<file path="config.mk">
export PLATFORM = asap7
export DESIGN_NAME = instr_issue_ctrl
export DESIGN_NICKNAME = d
export VERILOG_FILES = /design/src/rtl/instr_issue_ctrl.sv
export SDC_FILE = /design/constraint.sdc
export NUM_CORES = 1
export LEC_CHECK = 0
export ABC_CLOCK_PERIOD_IN_PS = 260
export BUFFER_PORTS_ARGS = -buffer_cell BUFx2_ASAP7_75t_R
export CAP_MARGIN = 25
export CORE_AREA = 1 1 10.8 11
export CORNER = BC
export DETAILED_ROUTE_END_ITERATION = 12
export DIE_AREA = 0 0 11.8 12
export PLACE_DENSITY = 0.73
export REMOVE_ABC_BUFFERS = 1
export SLEW_MARGIN = 20
export SYNTH_ARGS = -nofsm -noshare
export SYNTH_HDL_FRONTEND = slang
export SYNTH_SLANG_ARGS = --single-unit
</file>
<file path="constraint.sdc">
# times in ps, capacitances in fF
create_clock -name clk -period 260 [get_ports clk]
set_input_delay 13 -clock clk [delete_from_list [all_inputs] [get_ports clk]]
set_output_delay 13 -clock clk [all_outputs]
set_load 2 [all_outputs]
</file>
<file path="src/rtl/instr_issue_ctrl.sv">
// instr_issue_ctrl
//   Fetch/decode/issue controller for the regfile+ALU datapath. Fetches
//   16-bit instruction words over a request/valid memory interface, decodes
//   them into datapath fields and issues each with a valid/ready handshake.
//   A HALT word parks the controller until run is dropped.
//
// Ports
//   clk, reset        clock, synchronous active-high reset
//   run               level: 1 = execute, 0 = stop after current instruction
//   mem_addr          fetch address (always equals pc)
//   mem_rd_en         1-cycle read request
//   mem_rdata/rvalid  instruction word and its valid strobe
//   opcode/rdest/rsrc/immediate/useImmediate   decoded datapath fields
//   issue_valid       decoded fields valid; dp_ready accepts them
//   halted            1 while parked on a HALT word
//   pc                current program counter
//   instr_count       instructions issued since reset (wraps)
module instr_issue_ctrl #(
  parameter int unsigned          ADDR_W     = 10,
  parameter logic [ADDR_W-1:0]    START_ADDR = '0,
  parameter logic [15:0]          ZEXT_MASK  = 16'h0,
  parameter logic [3:0]           HALT_OP    = 4'hF
) (
  input  logic              clk,
  input  logic              reset,
  input  logic              run,
  output logic [ADDR_W-1:0] mem_addr,
  output logic              mem_rd_en,
  input  logic [15:0]       mem_rdata,
  input  logic              mem_rvalid,
  output logic [3:0]        opcode,
  output logic [3:0]        rdest,
  output logic [3:0]        rsrc,
  output logic [15:0]       immediate,
  output logic              useImmediate,
  output logic              issue_valid,
  input  logic              dp_ready,
  output logic              halted,
  output logic [ADDR_W-1:0] pc,
  output logic [15:0]       instr_count
);

  typedef enum logic [2:0] {
    S_IDLE,
    S_FETCH,
    S_WAIT,
    S_ISSUE,
    S_HALT
  } state_t;

  state_t            r_state;
  logic [ADDR_W-1:0] r_pc;
  logic [15:0]       r_count;
  logic              r_rd_en;
  logic [3:0]        r_opcode;
  logic [3:0]        r_rdest;
  logic [3:0]        r_rsrc;
  logic [15:0]       r_imm;
  logic              r_use_imm;
  logic              r_issue_valid;
  logic              r_halted;

  logic [3:0]        w_top;
  logic [15:0]       w_imm_ext;

  assign w_top     = mem_rdata[15:12];
  assign w_imm_ext = ZEXT_MASK[w_top] ? {8'h00, mem_rdata[7:0]}
                                      : {{8{mem_rdata[7]}}, mem_rdata[7:0]};

  // The decoded field registers double as the instruction register: they are
  // loaded only when the word is captured, so they stay stable through ISSUE.
  always_ff @(posedge clk) begin
    if (reset) begin
      r_state       <= S_IDLE;
      r_pc          <= START_ADDR;
      r_count       <= '0;
      r_rd_en       <= 1'b0;
      r_opcode      <= '0;
      r_rdest       <= '0;
      r_rsrc        <= '0;
      r_imm         <= '0;
      r_use_imm     <= 1'b0;
      r_issue_valid <= 1'b0;
      r_halted      <= 1'b0;
    end else begin
      case (r_state)
        S_IDLE: begin
          if (run) begin
            r_state <= S_FETCH;
            r_rd_en <= 1'b1;
          end
        end
        S_FETCH: begin
          r_rd_en <= 1'b0;
          r_state <= S_WAIT;
        end
        S_WAIT: begin
          if (mem_rvalid) begin
            if (w_top == 4'h0) begin
              r_opcode      <= mem_rdata[7:4];
              r_rdest       <= mem_rdata[11:8];
              r_rsrc        <= mem_rdata[3:0];
              r_imm         <= '0;
              r_use_imm     <= 1'b0;
              r_issue_valid <= 1'b1;
              r_state       <= S_ISSUE;
            end else if (w_top == HALT_OP) begin
              r_halted <= 1'b1;
              r_state  <= S_HALT;
            end else begin
              r_opcode      <= w_top;
              r_rdest       <= mem_rdata[11:8];
              r_rsrc        <= '0;
              r_imm         <= w_imm_ext;
              r_use_imm     <= 1'b1;
              r_issue_valid <= 1'b1;
              r_state       <= S_ISSUE;
            end
          end
        end
        S_ISSUE: begin
          if (dp_ready) begin
            r_issue_valid <= 1'b0;
            r_pc          <= r_pc + 1'b1;
            r_count       <= r_count + 16'd1;
            // run is sampled only at handshake, so a falling run never drops
            // or repeats the instruction in flight.
            if (run) begin
              r_state <= S_FETCH;
              r_rd_en <= 1'b1;
            end else begin
              r_state <= S_IDLE;
            end
          end
        end
        S_HALT: begin
          if (!run) begin
            r_halted <= 1'b0;
            r_state  <= S_IDLE;
          end
        end
        default: begin
          r_state <= S_IDLE;
        end
      endcase
    end
  end

  assign mem_addr     = r_pc;
  assign mem_rd_en    = r_rd_en;
  assign opcode       = r_opcode;
  assign rdest        = r_rdest;
  assign rsrc         = r_rsrc;
  assign immediate    = r_imm;
  assign useImmediate = r_use_imm;
  assign issue_valid  = r_issue_valid;
  assign halted       = r_halted;
  assign pc           = r_pc;
  assign instr_count  = r_count;

endmodule

</file>
After elaboration in Yosys (flattened, before gate mapping)
Memory sizes are Yosys's and may differ from the RTL's.
Index checks and enable logic that the tools add are counted.
{"block": "word_totals", "register_bits": 61, "rom_bits": 16, "input_bits": 21, "out_inout_bits": 68, "word_cells": 71, "n_memories": 1}
{"block": "op_classes", "n_addsub": 2, "magnitude_cmp": 1, "eq_ne": 13, "n_mux": 32, "n_reduce_logical": 11}
{"name": "(no name shown)", "words": 16, "word_bits": 1, "read_ports": 1, "rd_clocked_by_memory_dff": 0, "write_ports": 0, "line_no": "67", "text": "assign w_imm_ext = ZEXT_MASK[w_top] ? {8'h00, mem_rdata[7:0]}"}
{"cell": "16-bit 2-to-1 mux", "n": 3}
{"cell": "4-bit 2-to-1 mux", "n": 6}
{"cell": "3-bit 2-to-1 mux", "n": 6}
{"cell": "16-bit by 1-bit adder with 16-bit output, second input constant", "n": 1}
{"cell": "3-bit one-hot mux with 5 select lines", "n": 1}
{"cell": "2-bit != test, second input constant", "n": 7}
{"cell": "1-bit 2-to-1 mux", "n": 13}
{"cell": "10-bit by 1-bit adder with 10-bit output, second input constant", "n": 1}
{"cell": "4-bit AND reduction", "n": 2}
{"cell": "3-bit by 2-bit == test with 1-bit output, second input constant", "n": 2}
{"cell": "4-bit by 5-bit < comparator with 1-bit output, second input constant", "n": 1}
{"cell": "5-bit AND reduction", "n": 1}
{"cell": "4-bit == test, second input constant", "n": 1}
{"cell": "4-bit logical NOT", "n": 1}
{"cell": "1-bit one-hot mux with 2 select lines", "n": 2}
{"cell": "2-bit AND reduction", "n": 2}
{"cell": "2-bit nonzero test", "n": 2}
{"cell": "3-bit by 1-bit == test with 1-bit output, second input constant", "n": 1}
{"cell": "3-bit == test, second input constant", "n": 1}
{"cell": "3-bit logical NOT", "n": 1}
{"cell": "3-bit != test, second input constant", "n": 1}
{"cell": "1-bit one-hot mux with 3 select lines", "n": 1}
{"cell": "3-bit AND reduction", "n": 1}
{"cell": "3-bit nonzero test", "n": 1}

Depth between registers and ports, before layout
Gate-level depths: netlist of run 1.
{"block": "logic_depth", "word_depth": 5, "mapped_depth": 6, "depth_no_buf": 5}

Least setup slack after synthesis of run 1
No wires, ideal clock.
{"block": "synth_timing", "path_kind": "flip-flop to flip-flop", "startpoint": "register r_state[0]", "endpoint": "register r_count[15], in the netlist instr_count[15]", "setup_ps": 15.2, "t_arrival_ps": 192.5, "t_required_ps": 244.8, "slack_ps": 52.3, "path_stages_with_launch": 7, "path_buffers": 1, "period_less_slack_ps": 207.7, "path_cell_list": "DFFHQNx1 > OR2x2 > BUFx4f > OR3x2 > OR5x1 > OAI21x1 > AND3x2"}
{"block": "synth_between", "elab_chain_len": 2}
{"item": "from (decl)", "line_no": "51", "text": "state_t r_state;"}
{"item": "from (signal assigned)", "line_no": "74", "text": "r_state <= S_IDLE;"}
{"item": "from (signal assigned)", "line_no": "89", "text": "r_state <= S_FETCH;"}
{"item": "from (signal assigned)", "line_no": "95", "text": "r_state <= S_WAIT;"}
{"item": "3-bit by 2-bit == test with 1-bit output", "line_no": "86", "text": "case (r_state)"}
{"item": "2-bit AND reduction (no line)"}
{"item": "to (signal assigned)", "line_no": "125", "text": "r_count <= r_count + 16'd1;"}
{"item": "to (decl)", "line_no": "53", "text": "logic [15:0] r_count;"}
No other way between the ends.
A chain may end at the register's enable or synchronous reset.

Worst setup path in the final report of run 1
{"block": "layout_timing", "startpoint": "register r_count[5], in the netlist instr_count[5]", "endpoint": "register r_count[15], in the netlist instr_count[15]"}
{"block": "layout_between", "elab_chain_len": 1}
{"item": "16-bit by 1-bit adder with 16-bit output", "line_no": "125"}
No other way between the ends.

==> metrics.cfg, run 1 <==
[status]
run_status = finished, final reports clean

[timing]
post-route-period-util = 0.818
final_period_minus_worst_setup_slack_ps = 213
max_clock_freq_mhz = 4700
max_slew_margin = 0.651
report.final.hold_viol_count = 0
worst_slew_pin_slew_ps = 112
grt_setup_unrepaired = false
worst_clock_skew_ps = 3.49
setup_tns_ps = 0
timing.final.setup_violations = 0
slew_violations = 0

[route]
drt_iter0_markers = 97
final_antenna_net_count = 0
num_vias = 2789
detailroute.wirelength.m4_um = 91
m3RoutedLength_um = 333
detailedRoute.firstPassIterationCount = 3
totalWireLength_um = 726
drt_drc_violations_left = 0
ratio_of_routed_vias_to_standard_cells = 5.95
drt-m2-wl_um = 267
wl_per_cell_um = 1.55

[critical_path]
count_of_buffering_cells_on_the_critical_path_with_inverters_included = 0
path_common_cell = OR4x1
worstSetupPathType = reg2reg
cp_data_required_time_ps = 295
slowest_delay_ps = 52
crit_path_top_delay_cell = DFFHQNx1
r2r_slack_ps = 47
critPathLaunchType = register
worst_setup_path_end_kind = register
path_cells = OR4x1, OR4x1, OR5x1, OAI21x1, AND3x2
crit_family = simple AND/OR/NAND/NOR gates
reg2reg_path_depth = 5
worstPathArrival_ps = 248
regToRegStartpoint = instr_count[5]
reg2reg_to = instr_count[15]
critical_path.max_fanout = 5

[placed_design]
placedCellCount = 443
hpwl_um = 547
gp_congestion = 0.556
numPortBuffers = 88

[hold_path]
min-delay-start = mem_rdata[15]
min_delay_worst_endpoint = opcode[3]
hold_path_depth = 3
min-delay-path-class = in2reg

[logic_synthesis]
synthesis_warning_total = 1
synth.avg_cell_area_um2 = 0.121
synth_sequential_area_ratio = 0.412
syn-cell-area_um2 = 37.5
yosys_register_bits = 53
synthDistinctLibCells = 25
postSynthCellCount = 310

[power]
power_density_over_cell_area_mw_per_mm2 = 13200
leakagePower_nw = 29.9
peakVddDrop_mv = 3.39

[run]
count_of_maximum_capacitance_violations = 0

[clock_tree]
numCtsBuffers = 5
maximum_clock_path_buffer_count = 2
clk-insertion-delay-late_ps = 41
cts_tree = built
cts.repair_timing.setup_buffer_count = 0
clock_tree_root_driver_cell = BUFx2
clock_edge_transition_at_the_registers_on_the_reported_setup_and_hold_paths_ps = 34
cts_sinks = 53
clock_tree.htree_level_count = 2

[die]
fp.dieArea_um2 = 142
io_pins = 89
floorplan.die.width_um = 11.8
row_count = 36
floorplan.initialDensity = 0.395
chipHeight_um = 12
core_region_area_um2 = 95.0

[cells_and_area]
finalCoreUtilization = 0.485
num_antenna_cells = 0
layout_common_cells = BUFx2, INVx1, DFFHQNx1
synthToLayoutAreaGrowth_pct = 22.7
post_layout_nonfiller_instances = 469
layout.cells.most_common = BUFx2
post_route_cells_drive_above_1_share = 0.476
nNetsFinal = 418

[grt]
gr-total-overflow = 0
maximum_number_of_pins_on_one_net_before_global_route_repair = 31
grt_pass1_vias = 2778
grt_usage = 0.0640
grt_first_pass_wirelength_um = 1220

-- registers in the layout, summed over array words and instances (netlist names) --
signal and count:
halted 1, r_state 3, opcode 4, mem_addr 10
rsrc 4, useImmediate 1, issue_valid 1, instr_count 16
rdest 4, immediate 8, mem_rd_en 1
-- worst max path at each step --
stage / from / endpoint / slack [ps] / depth (start not counted)
6_report: instr_count[5] / instr_count[15] / 47 / 5
5_1_grt: instr_count[5] / instr_count[15] / 41 / 5
4_1_cts: instr_count[5] / instr_count[15] / 48 / 5
3_5_place_dp: instr_count[5] / instr_count[15] / 46 / 5
3_3_place_gp: instr_count[5] / instr_count[15] / 49 / 5
2_1_floorplan: instr_count[5] / instr_count[15] / 54 / 5
-- cells by family after synthesis --
kind of cell / synth area share
xor gates and xnor gates: 0.0517
and+or+nand+nor: 0.259
buffers and inverters: 0.122
AOI/OAI and AO/OA: 0.156
DFF: 0.412
-- metal layers --
metal / global-route usage / vias to the layer above / part of all wire
M2: 0.130 / 1413 / 0.37
M4: 0.0400 / 39 / 0.13
M7: 0 / - / 0
M5: 0.0205 / 0 / 0.045
M3: 0.124 / 173 / 0.46
M6: 0 / 0 / 0
M1: - / 1164 / -
-- tightest hold or removal path, cell delays in order --
cell and delay [ps]:
BUFx2 13, AO21x1 13, OA211x2 21
-- cell usage after synthesis, drive strengths merged --
library cell | instances | area [µm²]
INV | 55 | 2.41
DFFHQN | 53 | 15.5
BUF | 29 | 2.16
AND3 | 27 | 2.38
AND2 | 24 | 2.10
OA21 | 19 | 1.94
OR3 | 18 | 1.59
AO21 | 14 | 1.22
OA211 | 12 | 1.40
XNOR2 | 12 | 1.94
NAND2 | 10 | 0.875
OR4 | 10 | 1.05
OAI21 | 9 | 1.05
NOR2 | 5 | 0.437
AND4 | 3 | 0.306
OR2 | 3 | 0.262
AOI21 | 2 | 0.233
NOR3 | 2 | 0.321
OR5 | 2 | 0.233
NAND3 | 1 | 0.160
-- layout make-up --
cell class / instances / area, µm²
Clock buffer: 7 / 0.554
Fill cell: 505 / 49.0
Multi-Input combinational cell: 173 / 17.5
Sequential cell: 53 / 15.5
Timing Repair Buffer: 109 / 8.03
Inverter: 55 / 2.41
Tap cell: 72 / 2.10
-- power by group --
group / switching (W) / internal [W] / leakage, nW
clock: 0.0000920 / 0.0000404 / 0.348
combinational: 0.0000646 / 0.0000689 / 20.8
sequential: 0.00000974 / 0.000331 / 8.72
-- stage by stage --
stage / hold slack, ps / setup WS (ps) / area (µm²) / power, W
finish: 2.95 / 47.3 / 46.0 / 0.000607
global placement: 27.9 / 49.0 / 44.1 / 0.000479
global route: 1.06 / 41.2 / 46.0 / 0.000626
CTS: 1.83 / 47.8 / 46.0 / 0.000612
detailed placement: 27.8 / 46.1 / 44.1 / 0.000481
floorplan: 7.73 / 54.2 / 35.4 / 0.000443
-- what timing repair did --
| item | in CTS | in global routing |
|---|---|---|
| endpoints found under the hold margin | 20 | 1 |
| resized for setup | 0 | 0 |
| hold buffers | 18 | 1 |
| setup endpoints to repair | 0 | 0 |
Note: power is estimated with default switching activity, not from simulation.
==> run 2, diff against run 1 <==
--- a/config.mk
+++ b/config.mk
@@ -5,7 +5,7 @@
 export SDC_FILE = /design/constraint.sdc
 export NUM_CORES = 1
 export LEC_CHECK = 0
-export ABC_CLOCK_PERIOD_IN_PS = 260
+export ABC_CLOCK_PERIOD_IN_PS = 225
 export BUFFER_PORTS_ARGS = -buffer_cell BUFx2_ASAP7_75t_R
 export CAP_MARGIN = 25
 export CORE_AREA = 1 1 10.8 11
==> constraint.sdc (replaced) <==
# times in ps, capacitances in fF
create_clock -name clk -period 225 [get_ports clk]
set_input_delay 11.25 -clock clk [delete_from_list [all_inputs] [get_ports clk]]
set_output_delay 11.25 -clock clk [all_outputs]
set_load 2 [all_outputs]
==> run 2 against run 1 <==
Die area did not move. Count of clock-buffer cells in the layout is 1 higher. Final area up 2.6%. Total power grew 25%. Worst hold slack worse by 0.86 ps. Register-to-register slack lost 34 ps. Final cell count increased by 2.6%. Via count up 2.3%.
==> metrics.cfg, run 2 (same netlist as run 1, synthesis figures left out) <==
[hold_path]
min-delay-path-class = in2reg
hold_path_depth = 3

[timing]
grt_setup_unrepaired = false
worst_clock_skew_ps = 4.44
final_period_minus_worst_setup_slack_ps = 211
post-route-period-util = 0.939
report.final.hold_viol_count = 0
setup_tns_ps = 0
timing.final.setup_violations = 0
slew_violations = 0
max_clock_freq_mhz = 4730
setup_ws_ps = 13.7
max_slew_margin = 0.667
worst_slew_pin_slew_ps = 107

[cells_and_area]
n_fill_cell = 514
layout.cells.most_common = BUFx2
post_route_cells_drive_above_1_share = 0.491
num_antenna_cells = 0
synthToLayoutAreaGrowth_pct = 25.9
largest_register_ffs = 16
layout_common_cells = BUFx2, INVx1, DFFHQNx1
nNetsFinal = 429

[power]
leakagePower_nw = 31.3
pwr-share-comb = 0.217
clockPowerShare = 0.271
swShare = 0.259
peakVddDrop_mv = 3.98
power.share.sequential = 0.512
net_load_switching_power_w = 0.000197
power.internal_w = 0.000564
power_density_over_cell_area_mw_per_mm2 = 16100

[clock_tree]
cts.repair_timing.setup_buffer_count = 0
clock_edge_transition_at_the_registers_on_the_reported_setup_and_hold_paths_ps = 34
maximum_clock_path_buffer_count = 2
numCtsBuffers = 5
cts_sinks = 53
clock_tree_root_driver_cell = BUFx2
cts_tree = built
cts-resized-gates = 0
clk-insertion-delay-late_ps = 42
clock_tree.htree_level_count = 2

[route]
wl_per_cell_um = 1.50
num_vias = 2854
ratio_of_routed_vias_to_standard_cells = 5.93
detailedRoute.firstPassIterationCount = 4
totalWireLength_um = 723
drt_drc_violations_left = 0
final_antenna_net_count = 0
drt_iter0_markers = 75

[run]
count_of_maximum_capacitance_violations = 0

[critical_path]
worstSetupPathType = reg2reg
slowest_delay_ps = 49
worst_setup_path_end_kind = register
cp_data_required_time_ps = 259
reg2reg_path_depth = 5
path_common_cell = OR4x1
worstPathArrival_ps = 245
crit_path_top_delay_cell = DFFHQNx1
path_cells = OR4x1, OR4x1, OR5x1, OAI21x1, AND3x2
critical_path.max_fanout = 5
critPathLaunchType = register

[grt]
grt_usage = 0.0620
gr-total-overflow = 0
grt_first_pass_wirelength_um = 1190
maximum_number_of_pins_on_one_net_before_global_route_repair = 28
grt_pass1_vias = 2714

[placed_design]
gp_congestion = 0.538
preCtsSetupSlack_ps = 15.8
hpwl_um = 554
numPortBuffers = 88

[die]
fp.dieArea_um2 = 142
core_region_area_um2 = 95.0
floorplan.initialDensity = 0.395
row_count = 36
floorplan.die.width_um = 11.8
chipHeight_um = 12
io_pins = 89

[status]
run_status = finished, final reports clean

run 2: final timing paths:
kind                  start         endpoint  slack (ps)
min reg2reg     mem_addr[3]      mem_addr[3]          42
min           mem_rdata[12]        opcode[0]           2
max reg2reg  instr_count[7]  instr_count[15]          14
max          instr_count[7]  instr_count[15]          14
run 2: metal layers:
| layer | vias up | routed length (µm) | share of wire | track usage |
|---|---|---|---|---|
| M7 | - | 0 | 0 | 0 |
| M5 | 2 | 29 | 0.040 | 0.0163 |
| M4 | 41 | 86 | 0.12 | 0.0363 |
| M6 | 0 | 0 | 0 | 0 |
| M1 | 1187 | - | - | - |
| M2 | 1461 | 271 | 0.37 | 0.133 |
| M3 | 163 | 335 | 0.46 | 0.120 |
run 2: through the flow:
stage	instances	util	total power, W	hold slack [ps]	area, µm²
4_1_cts	476	0.493	0.000764	0.101	46.9
3_5_place_dp	450	0.470	0.000560	26.2	44.7
3_3_place_gp	450	0.470	0.000559	26.1	44.7
2_1_floorplan	281	-	0.000512	5.98	35.4
6_report	481	0.497	0.000761	2.08	47.2
5_1_grt	481	0.497	0.000783	0.549	47.2
run 2: power by group through the flow:
stage / combinational (W) / clock [W] / sequential (W)
after floorplan: 0.000105 / 0 / 0.000407
after global placement: 0.000155 / 0 / 0.000404
after detailed placement: 0.000157 / 0 / 0.000404
after CTS: 0.000164 / 0.000211 / 0.000389
after global routing: 0.000174 / 0.000219 / 0.000391
final: 0.000165 / 0.000206 / 0.000389
run 2: what timing repair did:
action / CTS / global route
hold buffers: 18 / 5
endpoints found under the hold margin: 21 / 6
endpoints found under the setup margin: 0 / 0
run 2: layout make-up:
| type | instances | area (µm²) | share of cell area |
|---|---|---|---|
| flip-flops and latches | 53 | 15.5 | 0.327 |
| repair buffers | 120 | 8.88 | 0.188 |
| multi-input cells | 173 | 17.5 | 0.370 |
| inverters | 55 | 2.41 | 0.0509 |
| clock buffers | 8 | 0.904 | 0.0191 |
| well taps | 72 | 2.10 | 0.0444 |
run 2: critical path, delay by kind of cell, from the launching register on:
kind             cells  cell delay [ps]
AND/OR/NAND/NOR      4              141
AO/OA/AOI/OAI        1               12
flip-flops           1               49
==> run 3, diff against run 2 <==
--- a/config.mk
+++ b/config.mk
@@ -5,14 +5,14 @@
 export SDC_FILE = /design/constraint.sdc
 export NUM_CORES = 1
 export LEC_CHECK = 0
-export ABC_CLOCK_PERIOD_IN_PS = 225
+export ABC_CLOCK_PERIOD_IN_PS = 200
 export BUFFER_PORTS_ARGS = -buffer_cell BUFx2_ASAP7_75t_R
 export CAP_MARGIN = 25
-export CORE_AREA = 1 1 10.8 11
+export CORE_AREA = 1 1 10.4 11.5
 export CORNER = BC
 export DETAILED_ROUTE_END_ITERATION = 12
-export DIE_AREA = 0 0 11.8 12
-export PLACE_DENSITY = 0.73
+export DIE_AREA = 0 0 11.4 12.5
+export PLACE_DENSITY = 0.72
 export REMOVE_ABC_BUFFERS = 1
 export SLEW_MARGIN = 20
 export SYNTH_ARGS = -nofsm -noshare
==> constraint.sdc (replaced) <==
# times in ps, capacitances in fF
create_clock -name clk -period 200 [get_ports clk]
set_input_delay 10 -clock clk [delete_from_list [all_inputs] [get_ports clk]]
set_output_delay 10 -clock clk [all_outputs]
set_load 2 [all_outputs]
==> run 3 against run 2 <==
Largest cell class unchanged. Sequential power grew 13%. Wire length grew 6.4%. Sequential cell count is the same. Non-clock buffer count grew 21. Clock power is essentially flat. Via count grew 2.7%. Combinational power grew 19%. Global-route usage grew 0.30 points. Critical path depth is the same.
==> metrics.cfg, run 3 (same netlist as run 1, synthesis figures left out) <==
[die]
fp.dieArea_um2 = 143
core_region_area_um2 = 95.8
row_count = 38
floorplan.initialDensity = 0.391
floorplan.die.width_um = 11.4
chipHeight_um = 12.5
io_pins = 89

[timing]
report.final.hold_viol_count = 0
timing.final.setup_violations = 0
setup_tns_ps = 0
grt_setup_unrepaired = true
worst_slew_pin_slew_ps = 48.7
slew_violations = 0
max_clock_freq_mhz = 5090
final_period_minus_worst_setup_slack_ps = 197
post-route-period-util = 0.983
max_slew_margin = 0.848
worst_clock_skew_ps = 4.45

[clock_tree]
cts_tree = built
cts_sinks = 53
clock_tree_root_driver_cell = BUFx2
clock_edge_transition_at_the_registers_on_the_reported_setup_and_hold_paths_ps = 36
maximum_clock_path_buffer_count = 2
clock_tree.htree_level_count = 2
clk-insertion-delay-late_ps = 43
numCtsBuffers = 5
cts-resized-gates = 0

[power]
clockPowerShare = 0.246
swShare = 0.276
pwr-share-comb = 0.233
net_load_switching_power_w = 0.000232
leakagePower_nw = 33.4
power.internal_w = 0.000608
power.share.sequential = 0.522
peakVddDrop_mv = 5.26
power_density_over_cell_area_mw_per_mm2 = 17200

[critical_path]
crit_family = simple AND/OR/NAND/NOR gates
path_common_cell = OR4x1
critPathLaunchType = register
crit_path_top_delay_cell = DFFHQNx1
slowest_delay_ps = 43
cp_data_required_time_ps = 234
worstPathArrival_ps = 231
worst_setup_path_end_kind = register
worstSetupPathType = reg2reg
count_of_buffering_cells_on_the_critical_path_with_inverters_included = 0
critical_path.max_fanout = 5
path_cells = OR4x1, OR4x1, OR5x1, OAI21x1, AND3x2

[route]
final_antenna_net_count = 0
ratio_of_routed_vias_to_standard_cells = 5.79
detailedRoute.firstPassIterationCount = 3
drt_drc_violations_left = 0
drt_iter0_markers = 51
wl_per_cell_um = 1.52
totalWireLength_um = 769
num_vias = 2932

[cells_and_area]
layout.cells.most_common = BUFx2
num_antenna_cells = 0
layout_common_cells = BUFx2, INVx1, DFFHQNx1
largest_register_ffs = 16
synthToLayoutAreaGrowth_pct = 30.4
post_route_cells_drive_above_1_share = 0.516
n_fill_cell = 497
finalCoreUtilization = 0.510
nNetsFinal = 450

[run]
count_of_maximum_capacitance_violations = 0

[grt]
grt_pass1_vias = 2843
maximum_number_of_pins_on_one_net_before_global_route_repair = 28
grt_usage = 0.0651
grt_first_pass_wirelength_um = 1240
gr-total-overflow = 0

[placed_design]
numPortBuffers = 88
hpwl_um = 589
gp_congestion = 0.538

[status]
run_status = finished, final reports clean

[hold_path]
min-delay-path-class = in2reg

[run 3: layer usage]
| layer | track usage | routed length, µm | vias up |
|---|---|---|---|
| M3 | 0.130 | 354 | 168 |
| M4 | 0.0378 | 89 | 33 |
| M2 | 0.131 | 293 | 1501 |
| M1 | - | - | 1230 |
| M7 | 0 | 0 | - |
| M5 | 0.0196 | 32 | 0 |
| M6 | 0 | 0 | 0 |
[run 3: worst paths after layout]
kind	start	endpoint	slack (ps)	depth (start not counted)
min reg2reg	mem_addr[3]	mem_addr[3]	49	2
min	dp_ready	r_state[0]	0.4	4
max reg2reg	instr_count[6]	instr_count[15]	3	5
max	instr_count[6]	instr_count[15]	3	5
[run 3: worst reg2reg max path: stages, from the launching register on]
cell	delay, ps
DFFHQNx1	43
OR4x1	33
OR4x1	36
OR5x1	43
OAI21x1	13
AND3x2	21
[run 3: layout make-up]
cell class              count  area [µm²]  area share
well taps                  76        2.22      0.0453
repair buffers            141        10.6       0.217
inverters                  55        2.41      0.0492
clock buffers               6       0.598      0.0122
clock inverters             2       0.146     0.00298
multi-input cells         173        17.5       0.358
flip-flops and latches     53        15.5       0.316
[run 3: timing repair]
| item | CTS | global route |
|---|---|---|
| setup buffers | 0 | 1 |
| pin swaps | 2 | 0 |
| hold buffers | 26 | 4 |
| hold endpoints to repair | 25 | 4 |
| setup endpoints to repair | 1 | 2 |
[run 3: metrics by stage]
stage	std cells	hold WS, ps	instance area, µm²	worst slack (ps)	total power, W
floorplan	281	4.73	35.4	-5.80	0.000576
global placement	467	24.3	45.9	0.760	0.000635
detailed placement	467	25.2	45.9	-2.99	0.000637
CTS	501	0.0756	48.6	1.85	0.000841
global route	506	0.0651	48.9	-2.44	0.000865
finish	506	0.418	48.9	3.40	0.000840
[run 3: power by group through the flow]
stage          registers [W]  clock network [W]  logic (W)
3_3_place_gp        0.000454                  0   0.000181
2_1_floorplan       0.000458                  0   0.000118
4_1_cts             0.000439           0.000209   0.000194
3_5_place_dp        0.000454                  0   0.000182
6_report            0.000438           0.000206   0.000196
5_1_grt             0.000440           0.000220   0.000204
